`config.mk`:
```
export PLATFORM = asap7
export DESIGN_NAME = digital_input_filter_flat
export DESIGN_NICKNAME = d
export VERILOG_FILES = /design/src/rtl/digital_input_filter_if.sv /design/src/rtl/digital_input_filter.sv /design/src/flat_wrapper.sv
export SDC_FILE = /design/constraint.sdc
export NUM_CORES = 1
export LEC_CHECK = 0
export BUFFER_PORTS_ARGS = -buffer_cell BUFx3_ASAP7_75t_R
export CAP_MARGIN = 10
export CORE_ASPECT_RATIO = 0.5
export CORE_MARGIN = 2
export CORE_UTILIZATION = 55
export CORNER = TC
export DETAILED_ROUTE_END_ITERATION = 8
export PLACE_DENSITY = 0.8
export SYNTH_ARGS = -nofsm -noshare
export SYNTH_HDL_FRONTEND = slang
export SYNTH_SLANG_ARGS = --single-unit
```
`constraint.sdc`:
```
# times in ps, capacitances in fF
create_clock -name clk -period 445 [get_ports clk]
set_input_delay 66.75 -clock clk [delete_from_list [all_inputs] [get_ports clk]]
set_output_delay 66.75 -clock clk [all_outputs]
set_load 1 [all_outputs]
```
`src/rtl/digital_input_filter_if.sv`:
```
// Bus bundle between the pin-stage readback and the input filter.
// Master drives raw levels and controls; slave returns filtered state.
interface digital_input_filter_if #(
  parameter int WIDTH = 8
) ();
  logic             en;
  logic [WIDTH-1:0] raw_in;
  logic [WIDTH-1:0] clear;
  logic [WIDTH-1:0] irq_mask;
  logic [WIDTH-1:0] filt_out;
  logic [WIDTH-1:0] rise;
  logic [WIDTH-1:0] fall;
  logic [WIDTH-1:0] event_flag;
  logic             irq;

  modport master (
    output en, raw_in, clear, irq_mask,
    input  filt_out, rise, fall, event_flag, irq
  );

  modport slave (
    input  en, raw_in, clear, irq_mask,
    output filt_out, rise, fall, event_flag, irq
  );
endinterface

```
`src/rtl/digital_input_filter.sv`:
```
// Per-channel sync + debounce + edge pulses for PLC digital inputs,
// with sticky event flags and a maskable interrupt.
module digital_input_filter #(
  parameter int WIDTH    = 8,
  parameter int DEBOUNCE = 4,
  parameter int CNT_W    = 4,
  parameter int EDGE_SEL = 2
) (
  input  logic                  clk,
  input  logic                  rst_n,
  digital_input_filter_if.slave bus
);

  localparam logic [CNT_W-1:0] LP_TOP = CNT_W'(DEBOUNCE - 1);
  localparam bit LP_RISE = (EDGE_SEL != 1);
  localparam bit LP_FALL = (EDGE_SEL != 0);

  logic [WIDTH-1:0] r_sync1;
  logic [WIDTH-1:0] r_sync2;
  logic [WIDTH-1:0] r_filt;
  logic [WIDTH-1:0] r_rise;
  logic [WIDTH-1:0] r_fall;
  logic [WIDTH-1:0] r_flag;
  logic [CNT_W-1:0] r_cnt [WIDTH];

  logic [CNT_W-1:0] w_cnt_nxt [WIDTH];
  logic [WIDTH-1:0] w_filt_nxt;
  logic [WIDTH-1:0] w_rise_nxt;
  logic [WIDTH-1:0] w_fall_nxt;
  logic [WIDTH-1:0] w_set;
  logic [WIDTH-1:0] w_flag_nxt;

  // Count only sample ticks where the synced level disagrees
  always_comb begin
    w_filt_nxt = r_filt;
    w_rise_nxt = '0;
    w_fall_nxt = '0;
    for (int i = 0; i < WIDTH; i++) begin
      w_cnt_nxt[i] = r_cnt[i];
      if (bus.en) begin
        if (r_sync2[i] == r_filt[i]) begin
          w_cnt_nxt[i] = '0;
        end else if (r_cnt[i] >= LP_TOP) begin
          w_cnt_nxt[i]  = '0;
          w_filt_nxt[i] = r_sync2[i];
          w_rise_nxt[i] = r_sync2[i];
          w_fall_nxt[i] = ~r_sync2[i];
        end else begin
          w_cnt_nxt[i] = r_cnt[i] + CNT_W'(1);
        end
      end
    end
  end

  // Set beats clear when both land on the same edge
  always_comb begin
    w_set = ({WIDTH{LP_RISE}} & w_rise_nxt)
          | ({WIDTH{LP_FALL}} & w_fall_nxt);
    w_flag_nxt = (r_flag & ~bus.clear) | w_set;
  end

  always_ff @(posedge clk or negedge rst_n) begin
    if (!rst_n) begin
      r_sync1 <= '0;
      r_sync2 <= '0;
      r_filt  <= '0;
      r_rise  <= '0;
      r_fall  <= '0;
      r_flag  <= '0;
      for (int i = 0; i < WIDTH; i++) begin
        r_cnt[i] <= '0;
      end
    end else begin
      r_sync1 <= bus.raw_in;
      r_sync2 <= r_sync1;
      r_filt  <= w_filt_nxt;
      r_rise  <= w_rise_nxt;
      r_fall  <= w_fall_nxt;
      r_flag  <= w_flag_nxt;
      for (int i = 0; i < WIDTH; i++) begin
        r_cnt[i] <= w_cnt_nxt[i];
      end
    end
  end

  assign bus.filt_out   = r_filt;
  assign bus.rise       = r_rise;
  assign bus.fall       = r_fall;
  assign bus.event_flag = r_flag;
  assign bus.irq        = |(r_flag & bus.irq_mask);

endmodule
```
`src/flat_wrapper.sv`:
```
// flat-port wrapper written by rule: the top's interface ports become plain ports
module digital_input_filter_flat 
#(
  parameter int WIDTH    = 8,
  parameter int DEBOUNCE = 4,
  parameter int CNT_W    = 4,
  parameter int EDGE_SEL = 2
)
  (clk, rst_n, bus_en, bus_raw_in, bus_clear, bus_irq_mask, bus_filt_out, bus_rise, bus_fall, bus_event_flag, bus_irq);
  digital_input_filter_if #(.WIDTH(WIDTH)) bus_i ();
  input  logic clk;
  input  logic rst_n;
  input wire logic [$bits(bus_i.en)-1:0] bus_en;
  input wire logic [$bits(bus_i.raw_in)-1:0] bus_raw_in;
  input wire logic [$bits(bus_i.clear)-1:0] bus_clear;
  input wire logic [$bits(bus_i.irq_mask)-1:0] bus_irq_mask;
  output wire logic [$bits(bus_i.filt_out)-1:0] bus_filt_out;
  output wire logic [$bits(bus_i.rise)-1:0] bus_rise;
  output wire logic [$bits(bus_i.fall)-1:0] bus_fall;
  output wire logic [$bits(bus_i.event_flag)-1:0] bus_event_flag;
  output wire logic [$bits(bus_i.irq)-1:0] bus_irq;
  assign bus_i.en = bus_en;
  assign bus_i.raw_in = bus_raw_in;
  assign bus_i.clear = bus_clear;
  assign bus_i.irq_mask = bus_irq_mask;
  assign bus_filt_out = bus_i.filt_out;
  assign bus_rise = bus_i.rise;
  assign bus_fall = bus_i.fall;
  assign bus_event_flag = bus_i.event_flag;
  assign bus_irq = bus_i.irq;
  digital_input_filter #(.WIDTH(WIDTH), .DEBOUNCE(DEBOUNCE), .CNT_W(CNT_W), .EDGE_SEL(EDGE_SEL)) u_core (.clk(clk), .rst_n(rst_n), .bus(bus_i));
endmodule
```
Yosys cells after proc, flatten, opt, wreduce, memory -nomap -nowiden
Cells that the tools add are included.
Widths: inputs -> output; s select.
{"block": "word_totals", "regBits": 80, "romBits": 0, "latch_bits": 0, "out_inout_bits": 33, "memories": 0, "in_bits": 27, "word_cells": 139, "ramBits": 0}
{"block": "classes", "muxes": 64, "n_addsub": 8, "shifts": 0, "n_mul": 0, "n_lt_le_gt_ge": 8, "reduce_logical": 9, "eq_ne": 8, "div_mod_pow": 0, "n_bitwise": 21}
{"operator": "$mux 4", "n": 16}
{"operator": "$mux 1", "n": 48}
{"operator": "$add 4x1->4 const B", "n": 8}
{"operator": "$ge 4x2->1 const B", "n": 8}
{"operator": "$reduce_and 3->1", "n": 8}
{"operator": "$and 8x8->8", "n": 2}
{"operator": "$not 1->1", "n": 16}
{"operator": "$or 8x8->8", "n": 2}
{"operator": "$eq 1x1->1", "n": 8}
{"operator": "$not 8->8", "n": 1}
{"operator": "$reduce_or 8->1", "n": 1}

Longest topological paths before layout
Gate-level depths: netlist (run 1).
{"block": "depth", "word_depth": 6, "mapped_depth": 4, "mapped_depth_nobuf": 3}

Worst setup path before layout (run 1)
Ideal clock, no wire load.
{"block": "synth_path", "path_kind": "flip-flop to output port", "from": "register u_core.r_flag[7] (netlist: u_core.bus.event_flag[7])", "to": "output bus_irq", "t_required_ps": 378.2, "n_path_buf": 0, "arrival_ps": 138.7, "setup_slack_ps": 239.6, "stages_incl_launch_ff": 4, "path_cell_list": "DFFASRHQNx1 -> INVx1 -> AO22x1 -> OR4x1"}
{"block": "synth_via", "elab_chain_len": 2}
{"element": "start: declaration", "line_no": "digital_input_filter.sv:23", "rtl": "logic [WIDTH-1:0] r_flag;"}
{"element": "start signal: assignment", "line_no": "digital_input_filter.sv:79", "rtl": "r_flag <= w_flag_nxt;"}
{"element": "$and 8x8->8", "line_no": "digital_input_filter.sv:90", "rtl": "assign bus.irq = |(r_flag & bus.irq_mask);"}
{"element": "$reduce_or 8->1", "line_no": "digital_input_filter.sv:90"}
{"element": "end: declaration", "line_no": "flat_wrapper.sv:21", "rtl": "output wire logic [$bits(bus_i.irq)-1:0] bus_irq;"}
Every way passes these cells.

Worst setup path in the final report (run 1)
{"block": "layout_path", "from": "register u_core.r_flag[1] (netlist: u_core.bus.event_flag[1])", "to": "output bus_irq"}
The elaborated chain is that of the path after synthesis.

==> run metrics, run 1 <==
GP Congestion 0.5589; CTS tree built; HP Class in2reg; final core occ 74.85%; IO Port Bufs 59; area growth from synthesis to layout 27.25%; core area 67.67 um^2; CP cell instances INVx1 -> AO22x1 -> OR4x1 -> BUFx3; status complete, no violations; Hold Vio Cnt, Final 0; setup bufs post-CTS 0; Final Skew 3.632 ps; Post-Place Worst Slack 169.1 ps; most frequent cells in the layout INVx1 (64), DFFASRHQNx1 (64), TIEHIx1 (64); CP delay by family, top flip-flops; # H-tree levels 3; Die Y-Extent 10.02 um; setup total negative slack 0 ps; Setup WS post-layout 146.8 ps; Final setup viols 0; vias in the first global route 2492; synthesized area per cell 0.1586 um^2; ANT cells 0; Comb power frac 34.6%; max incr delay on CP 65 ps; final WL 703 um; Yosys top cell by area DFFASRHQNx1; WP data required 378 ps; Reg clk slew, reported paths 19 ps; Worst-Skew Late Latency 61 ps; Initial DRC Count 68; Synth cell types 18; CTS max path bufs 2; crit path launch type flop; Sequential Power Share 43.0%; critical path type reg2out; Mapped Area 39.80 um^2; Total Nets Final 413; Cell Int Power 0.3492 mW; NetSw 0.1840 mW; TritonCTS buffer count 9; gr ovfl total 0; post-route ant nets 0; dpl hpwl 544.7 um; die width 16.03 um; Syn Inst Count 251; Synth top area share 60.95%; WP buf/inv 2; Critical Path End Type primary output; achievable frequency 3.353 GHz; Sw Ratio 34.51%; maximum vdd drop 0.003841 V; Leakage 34.48 nW; initial core utilization 58.82%; placed instance count 409; crit path DAT 231 ps; Yosys reg bits 64; first-pass GRT wire length 1145 um; share of cells above drive strength 1 30.15%; sequential area share after synthesis 60.95%; slew margin rel. 34.89%; max-slew violation count 0; worst-margin pin slew 208.4 ps; cts repair resizes 0; Synth area leaders DFFASRHQNx1 (61%), INVx1 (7.0%), OAI21x1 (4.1%), OR4x1 (3.8%), AND3x2 (3.6%); Post-CTS Hold Buffers 0; via count 2667; Rows 21; DR vias/cell 6.202; Max-Cap Viols 0; Yosys warnings 1; Top Ports 60; Finished Layout Cells 430; clock network fraction of total power 22.4%; Fin Hold WS 9.712 ps; die area 160.5 um^2; crit path time final 298.2 ps; largest net degree at the start of global routing 65; Max Fanout on Critical Path 2; DRC Markers 0; Detailed Routing Iterations Pass 1 3; RSZ-0062 raised after global routing no; Clock Sinks 64; Pwr Density 10530 nW/um^2; GRT Util Overall 5.590%; drt wl/cell 1.635 um; period utilization 67.01%; root buf cell BUFx4; CP max-delay cell DFFASRHQNx1
## metrics by stage
step,power (mW),cell area (um^2)
detailed placement,0.4168,48.45
floorplan,0.3661,42.56
finish,0.5333,50.65
CTS,0.5340,50.07
global placement,0.4105,48.45
global route,0.5534,50.65
## cell usage after synthesis
master and n:
AOI21x1 6, INVx1 64, NAND2x1 2, OAI22x1 2, AO22x1 4, AND3x1 12, XNOR2x2 8, DFFASRHQNx1 64
AO21x1 8, TIEHIx1 1, BUFx2 2, INVx2 1, OR3x1 16, OR4x1 15, AND3x2 14, BUFx3 4
OAI21x1 14, OA21x2 14
## sequential cells by signal, summed over array words and instances (netlist names)
signal and flops:
u_core.bus.filt_out 8, u_core.bus.rise 8, u_core.r_sync1 8, u_core.r_sync2 8, u_core.bus.fall 8, u_core.r_cnt 16
u_core.bus.event_flag 8
## metal layers
| metal | wire [um] | track usage [%] | vias up |
|---|---|---|---|
| M4 | 68 | 3.529 | 60 |
| M5 | 52 | 2.503 | 0 |
| M3 | 364 | 11.64 | 156 |
| M2 | 217 | 9.810 | 1438 |
| M1 | - | - | 1013 |
| M7 | 0 | 0 | - |
| M6 | 0 | 0 | 0 |
## final timing paths
check	end	cells after the start	startpoint	slack [ps]
hold reg to reg	u_core.r_sync2[4]	1	u_core.r_sync1[4]	44
min in group asynchronous	u_core.bus.filt_out[2]	1	rst_n	27
hold / removal	u_core.bus.event_flag[6]	2	bus_clear[6]	10
setup / recovery	bus_irq	4	u_core.bus.event_flag[1]	147
max in group asynchronous	u_core.bus.fall[3]	1	rst_n	361
setup reg to reg	u_core.bus.rise[2]	3	u_core.r_cnt[20]	256
## final cells by class
cell class / instances / area (um^2)
Multi-Input combinational cell: 115 / 12.15
Clock buffer: 13 / 1.618
Inverter: 65 / 2.858
Tap cell: 42 / 1.225
Fill cell: 336 / 17.01
Sequential cell: 64 / 24.26
Tie cell: 64 / 2.799
Timing Repair Buffer: 67 / 5.745
## kinds of logic after synthesis
logic type / share of synthesized area [%]
simple gates: 14.03
xor+xnor: 3.223
buf+inv: 8.425
flops: 60.95
compound gates: 13.26
other cells: 0.1099
## power by group through the flow
stage	clock (mW)	sequential, mW	combinational, mW
final	0.119	0.230	0.185
after global routing	0.126	0.233	0.195
after CTS	0.120	0.229	0.185
after detailed placement	0	0.232	0.184
after global placement	0	0.231	0.180
after floorplan	0	0.227	0.139
Power figures use the tool's default switching activity.
==> run 2, diff against run 1 <==
clock period = 300 ps   (was 445 ps; I/O delays follow)
==> run 2 against run 1 <==
  * Flip-flop and latch count stayed put
  * Global-route usage is 0.43 points higher
  * Largest power group unchanged
  * First-iteration DRC count grew 34%
  * Cell count increased by 4.4%
  * Critical endpoint unchanged
  * Clock skew fell by 0.36 ps
  * Register-to-register slack lost 140 ps
  * Sequential share of layout area is 1.1 points lower
  * Power up 48%
  * Clock-buffer cell count up 2
  * Via count is 5.5% higher
==> run metrics, run 2 (synthesis results as in run 1) <==
status complete, no violations; setup total negative slack 0 ps; worst r2r src u_core.r_cnt[8]; Fin Hold WS 5.374 ps; Multi-input gate area 12.15 um^2; worst reg2reg path depth 3; root buf cell BUFx4; die area 160.5 um^2; via count 2814; share of cells above drive strength 1 33.42%; # H-tree levels 3; core area 67.67 um^2; max-slew violation count 0; Clock Sinks 64; initial core utilization 58.82%; Post-Place Worst Slack 70.79 ps; vias in the first global route 2752; drt wl/cell 1.648 um; CP Capture Point bus_irq; max FFs per register 16; period utilization 92.60%; reg2reg end u_core.bus.rise[5]; most frequent cells in the layout INVx1 (64), DFFASRHQNx1 (64), TIEHIx1 (64); setup bufs post-CTS 0; crit path launch type flop; IO Port Bufs 59; slew margin rel. 36.82%; crit path time final 277.8 ps; Total Nets Final 430; DR vias/cell 6.267; largest net degree at the start of global routing 65; TritonCTS buffer count 9; Post-CTS Hold Buffers 24; gr ovfl total 0; Max-Cap Viols 0; post-route ant nets 0; maximum vdd drop 0.006221 V; placed instance count 410; crit path DAT 233 ps; CTS max path bufs 2; CTS tree built; critical path type reg2out; achievable frequency 3.600 GHz; Final setup viols 0; Pwr Density 15200 nW/um^2; Worst-Skew Late Latency 61 ps; WP data required 255 ps; worst-margin pin slew 202.2 ps; Area after DPL 48.54 um^2; Final Skew 3.269 ps; Die Y-Extent 10.02 um; total area of sequential cells 24.26 um^2; Top Ports 60; die width 16.03 um; Initial DRC Count 91; first-pass GRT wire length 1249 um; ANT cells 0; RSZ-0062 raised after global routing no; Reg2Reg Setup Slack 112 ps; area growth from synthesis to layout 30.26%; Sequential Power Share 43.3%; cts repair resizes 0; Max Fanout on Critical Path 2; post-layout instance area 51.85 um^2; Leakage 35.47 nW; Comb power frac 35.3%; GP Congestion 0.5485; Fillers 326; Cell Int Power 0.5117 mW; Hold Vio Cnt, Final 0; Finished Layout Cells 449; final WL 740 um; Detailed Routing Iterations Pass 1 4; Biggest register u_core.r_cnt; clock network fraction of total power 21.4%; GRT Util Overall 6.021%; HP Class in2reg; critical path startpoint u_core.bus.event_flag[6]; Sw Ratio 35.06%; dpl hpwl 547.4 um; DRC Markers 0; Rows 21; NetSw 0.2763 mW; Critical Path End Type primary output; Reg clk slew, reported paths 19 ps; Setup WS post-layout 22.20 ps
==> run 2: cell types whose count changed in the layout (fill, tap and decap cells not counted), sizes merged <==
cell  previous run  this run
BUF             80        99
==> run 2: worst min path at each step <==
| stage | start | endpoint | slack (ps) | depth (start not counted) |
|---|---|---|---|---|
| after floorplan | rst_n | u_core.bus.event_flag[0] | 24 | 0 |
| after global routing | bus_clear[7] | u_core.bus.event_flag[7] | 2 | 3 |
| final | bus_clear[0] | u_core.bus.event_flag[0] | 5 | 3 |
| after detailed placement | u_core.r_sync1[0] | u_core.r_sync2[0] | 47 | 1 |
| after CTS | bus_clear[0] | u_core.bus.event_flag[0] | 4 | 3 |
| after global placement | u_core.r_sync1[0] | u_core.r_sync2[0] | 47 | 1 |
==> run 2: layout make-up <==
class	instances	share of cell area [%]
multi-input cells	115	23.43
repair buffers	84	13.50
clock buffers	15	3.009
flip-flops and latches	64	46.79
inverters	65	5.512
well taps	42	2.362
tie cells	64	5.399
==> run 2: per-layer routing <==
metal	up-vias	routed length [um]	global-route usage, %
M6	0	0	0
M2	1521	231	10.90
M5	0	63	3.286
M1	1049	-	-
M7	-	0	0
M3	184	378	12.40
M4	60	66	3.073
==> run 2: critical path, cell delays in order (launching register included) <==
cell and delay [ps]:
DFFASRHQNx1 67, INVx1 18, AO22x1 30, OR4x1 37, BUFx3 19
==> run 2: power groups by stage <==
stage	clock network, mW	registers [mW]	logic (mW)
floorplan	0	0.336	0.207
global placement	0	0.343	0.267
detailed placement	0	0.346	0.273
CTS	0.171	0.340	0.279
global route	0.179	0.346	0.294
finish	0.169	0.341	0.278
==> run 2: per-stage QoR <==
step	total power, mW	utilization [%]
2_1_floorplan	0.5430	-
3_3_place_gp	0.6097	71.73
3_5_place_dp	0.6189	71.73
4_1_cts	0.7909	76.62
5_1_grt	0.8197	76.62
6_report	0.7880	76.62
==> run 3, diff against run 2 <==
BUFFER_PORTS_ARGS = -buffer_cell BUFx4_ASAP7_75t_R   (was -buffer_cell BUFx3_ASAP7_75t_R)
SLEW_MARGIN = 40   (was unset)
==> run 3 against run 2 <==
  * Critical path type unchanged
  * Die area unchanged
  * Power increased by 6.7%
  * Largest cell class unchanged
  * Sequential power about the same
  * Routed wire length decreased by 0.27%
  * Non-clock buffer count decreased by 8
  * Worst hold slack improved by 0.89 ps
  * Highest routed layer unchanged
  * Global-route usage decreased by 0.17 points
  * Clock-buffer cell count increased by 1
  * Cell area increased by 1.6%
  * Core utilization increased by 1.2 points
  * Clock skew increased by 0.28 ps
==> run metrics, run 3 (synthesis results as in run 1) <==
area growth from synthesis to layout 32.38%; maximum vdd drop 0.005857 V; CTS max path bufs 2; Leakage 37.22 nW; Tot Pwr 0.8406 mW; dpl hpwl 556.1 um; ANT cells 0; Die Y-Extent 10.02 um; Biggest register u_core.r_cnt; placed instance count 410; Rows 21; vias in the first global route 2632; Hold Vio Cnt, Final 0; NetSw 0.2796 mW; Initial DRC Count 53; Critical Path End Type primary output; Reg2Reg Setup Slack 112 ps; Comb power frac 33.9%; Fin Hold WS 6.260 ps; crit path DAT 236 ps; max FFs per register 16; Max Fanout on Critical Path 2; GP Congestion 0.5289; period utilization 93.67%; M2 usage 10.33%; WP data required 255 ps; final WL 738 um; crit path time final 281.0 ps; post-route ant nets 0; status complete, no violations; gr ovfl total 0; Final Skew 3.545 ps; commonest non-fill, non-tap cell in the layout BUFx4; max-slew violation count 0; TritonCTS buffer count 9; Worst-Skew Late Latency 61 ps; RSZ-0062 raised after global routing no; Cell Int Power 0.5609 mW; DRC Markers 0; HP Class in2async; Top Ports 60; M2 wire length 221 um; largest net degree at the start of global routing 65; wire length on M3 394 um; drt wl/cell 1.670 um; worst reg2reg path depth 3; Clock Sinks 64; critical path startpoint u_core.bus.event_flag[1]; # H-tree levels 3; Total Nets Final 422; GRT Util Overall 5.856%; M4 wire length 69 um; core area 67.67 um^2; most frequent cells in the layout BUFx4 (68), INVx1 (64), DFFASRHQNx1 (64), TIEHIx1 (64), BUFx2 (17); Sequential Power Share 40.5%; Detailed Routing Iterations Pass 1 3; Reg clk slew, reported paths 20 ps; reg2reg end u_core.bus.rise[2]; Finished Layout Cells 442; Sw Ratio 33.27%; root buf cell BUFx4; worst-margin pin slew 165.9 ps; crit path launch type flop; die width 16.03 um; critical path type reg2out; GR peak layer M3; share of cells above drive strength 1 32.25%; CTS tree built; Final setup viols 0; IO Port Bufs 59; Max-Cap Viols 0; setup bufs post-CTS 0; DR vias/cell 6.208; via count 2744; worst r2r src u_core.r_cnt[20]; clock network fraction of total power 25.7%; achievable frequency 3.559 GHz; first-pass GRT wire length 1209 um; slew margin rel. 48.16%; setup total negative slack 0 ps; die area 160.5 um^2; initial core utilization 58.82%; Pwr Density 15950 nW/um^2; M3 GRT Util 12.45%; M4 Usage GRT 3.145%
==> run 3: final cells by class <==
type / instances / area [um^2]
clock buffers: 16 / 2.129
fillers: 328 / 14.97
inverters: 65 / 2.858
multi-input cells: 115 / 12.15
flip-flops and latches: 64 / 24.26
well taps: 42 / 1.225
tie cells: 64 / 2.799
repair buffers: 76 / 7.275
==> run 3: critical path, stage by stage, from the launching register on <==
cell and delay, ps:
DFFASRHQNx1 65, INVx1 15, AO22x1 30, OR4x1 37, BUFx4 27
==> run 3: power groups by stage <==
stage / registers (mW) / logic (mW) / clock network (mW)
floorplan: 0.336 / 0.207 / 0
finish: 0.340 / 0.285 / 0.216
global route: 0.344 / 0.298 / 0.228
CTS: 0.339 / 0.286 / 0.217
global placement: 0.342 / 0.274 / 0
detailed placement: 0.345 / 0.281 / 0
==> run 3: worst max-delay path by stage <==
stage | to | slack, ps | depth (start not counted)
global route | bus_irq | 8 | 4
finish | bus_irq | 19 | 4
floorplan | bus_irq | 116 | 3
detailed placement | u_core.bus.fall[0] | 82 | 4
global placement | bus_irq | 86 | 4
CTS | bus_irq | 16 | 4
==> run 3: per-layer routing <==
metal	up-vias	part of all wire (%)
M1	1034	-
M2	1471	30
M3	186	53
M4	53	9.3
M5	0	6.9
M6	0	0
M7	-	0
==> run 3: what timing repair did <==
action / in CTS / in global routing
hold endpoints to repair: 16 / 0
hold buffers: 16 / 0
gates resized for setup: 0 / 0
==> run 3: per-stage QoR <==
stage / util (%) / cell area (um^2) / setup WS, ps
after floorplan: - / 42.56 / 116.3
after global placement: 73.00 / 49.40 / 86.37
after detailed placement: 73.00 / 49.40 / 81.90
after CTS: 77.87 / 52.69 / 15.77
after global routing: 77.87 / 52.69 / 8.104
final: 77.87 / 52.69 / 18.99
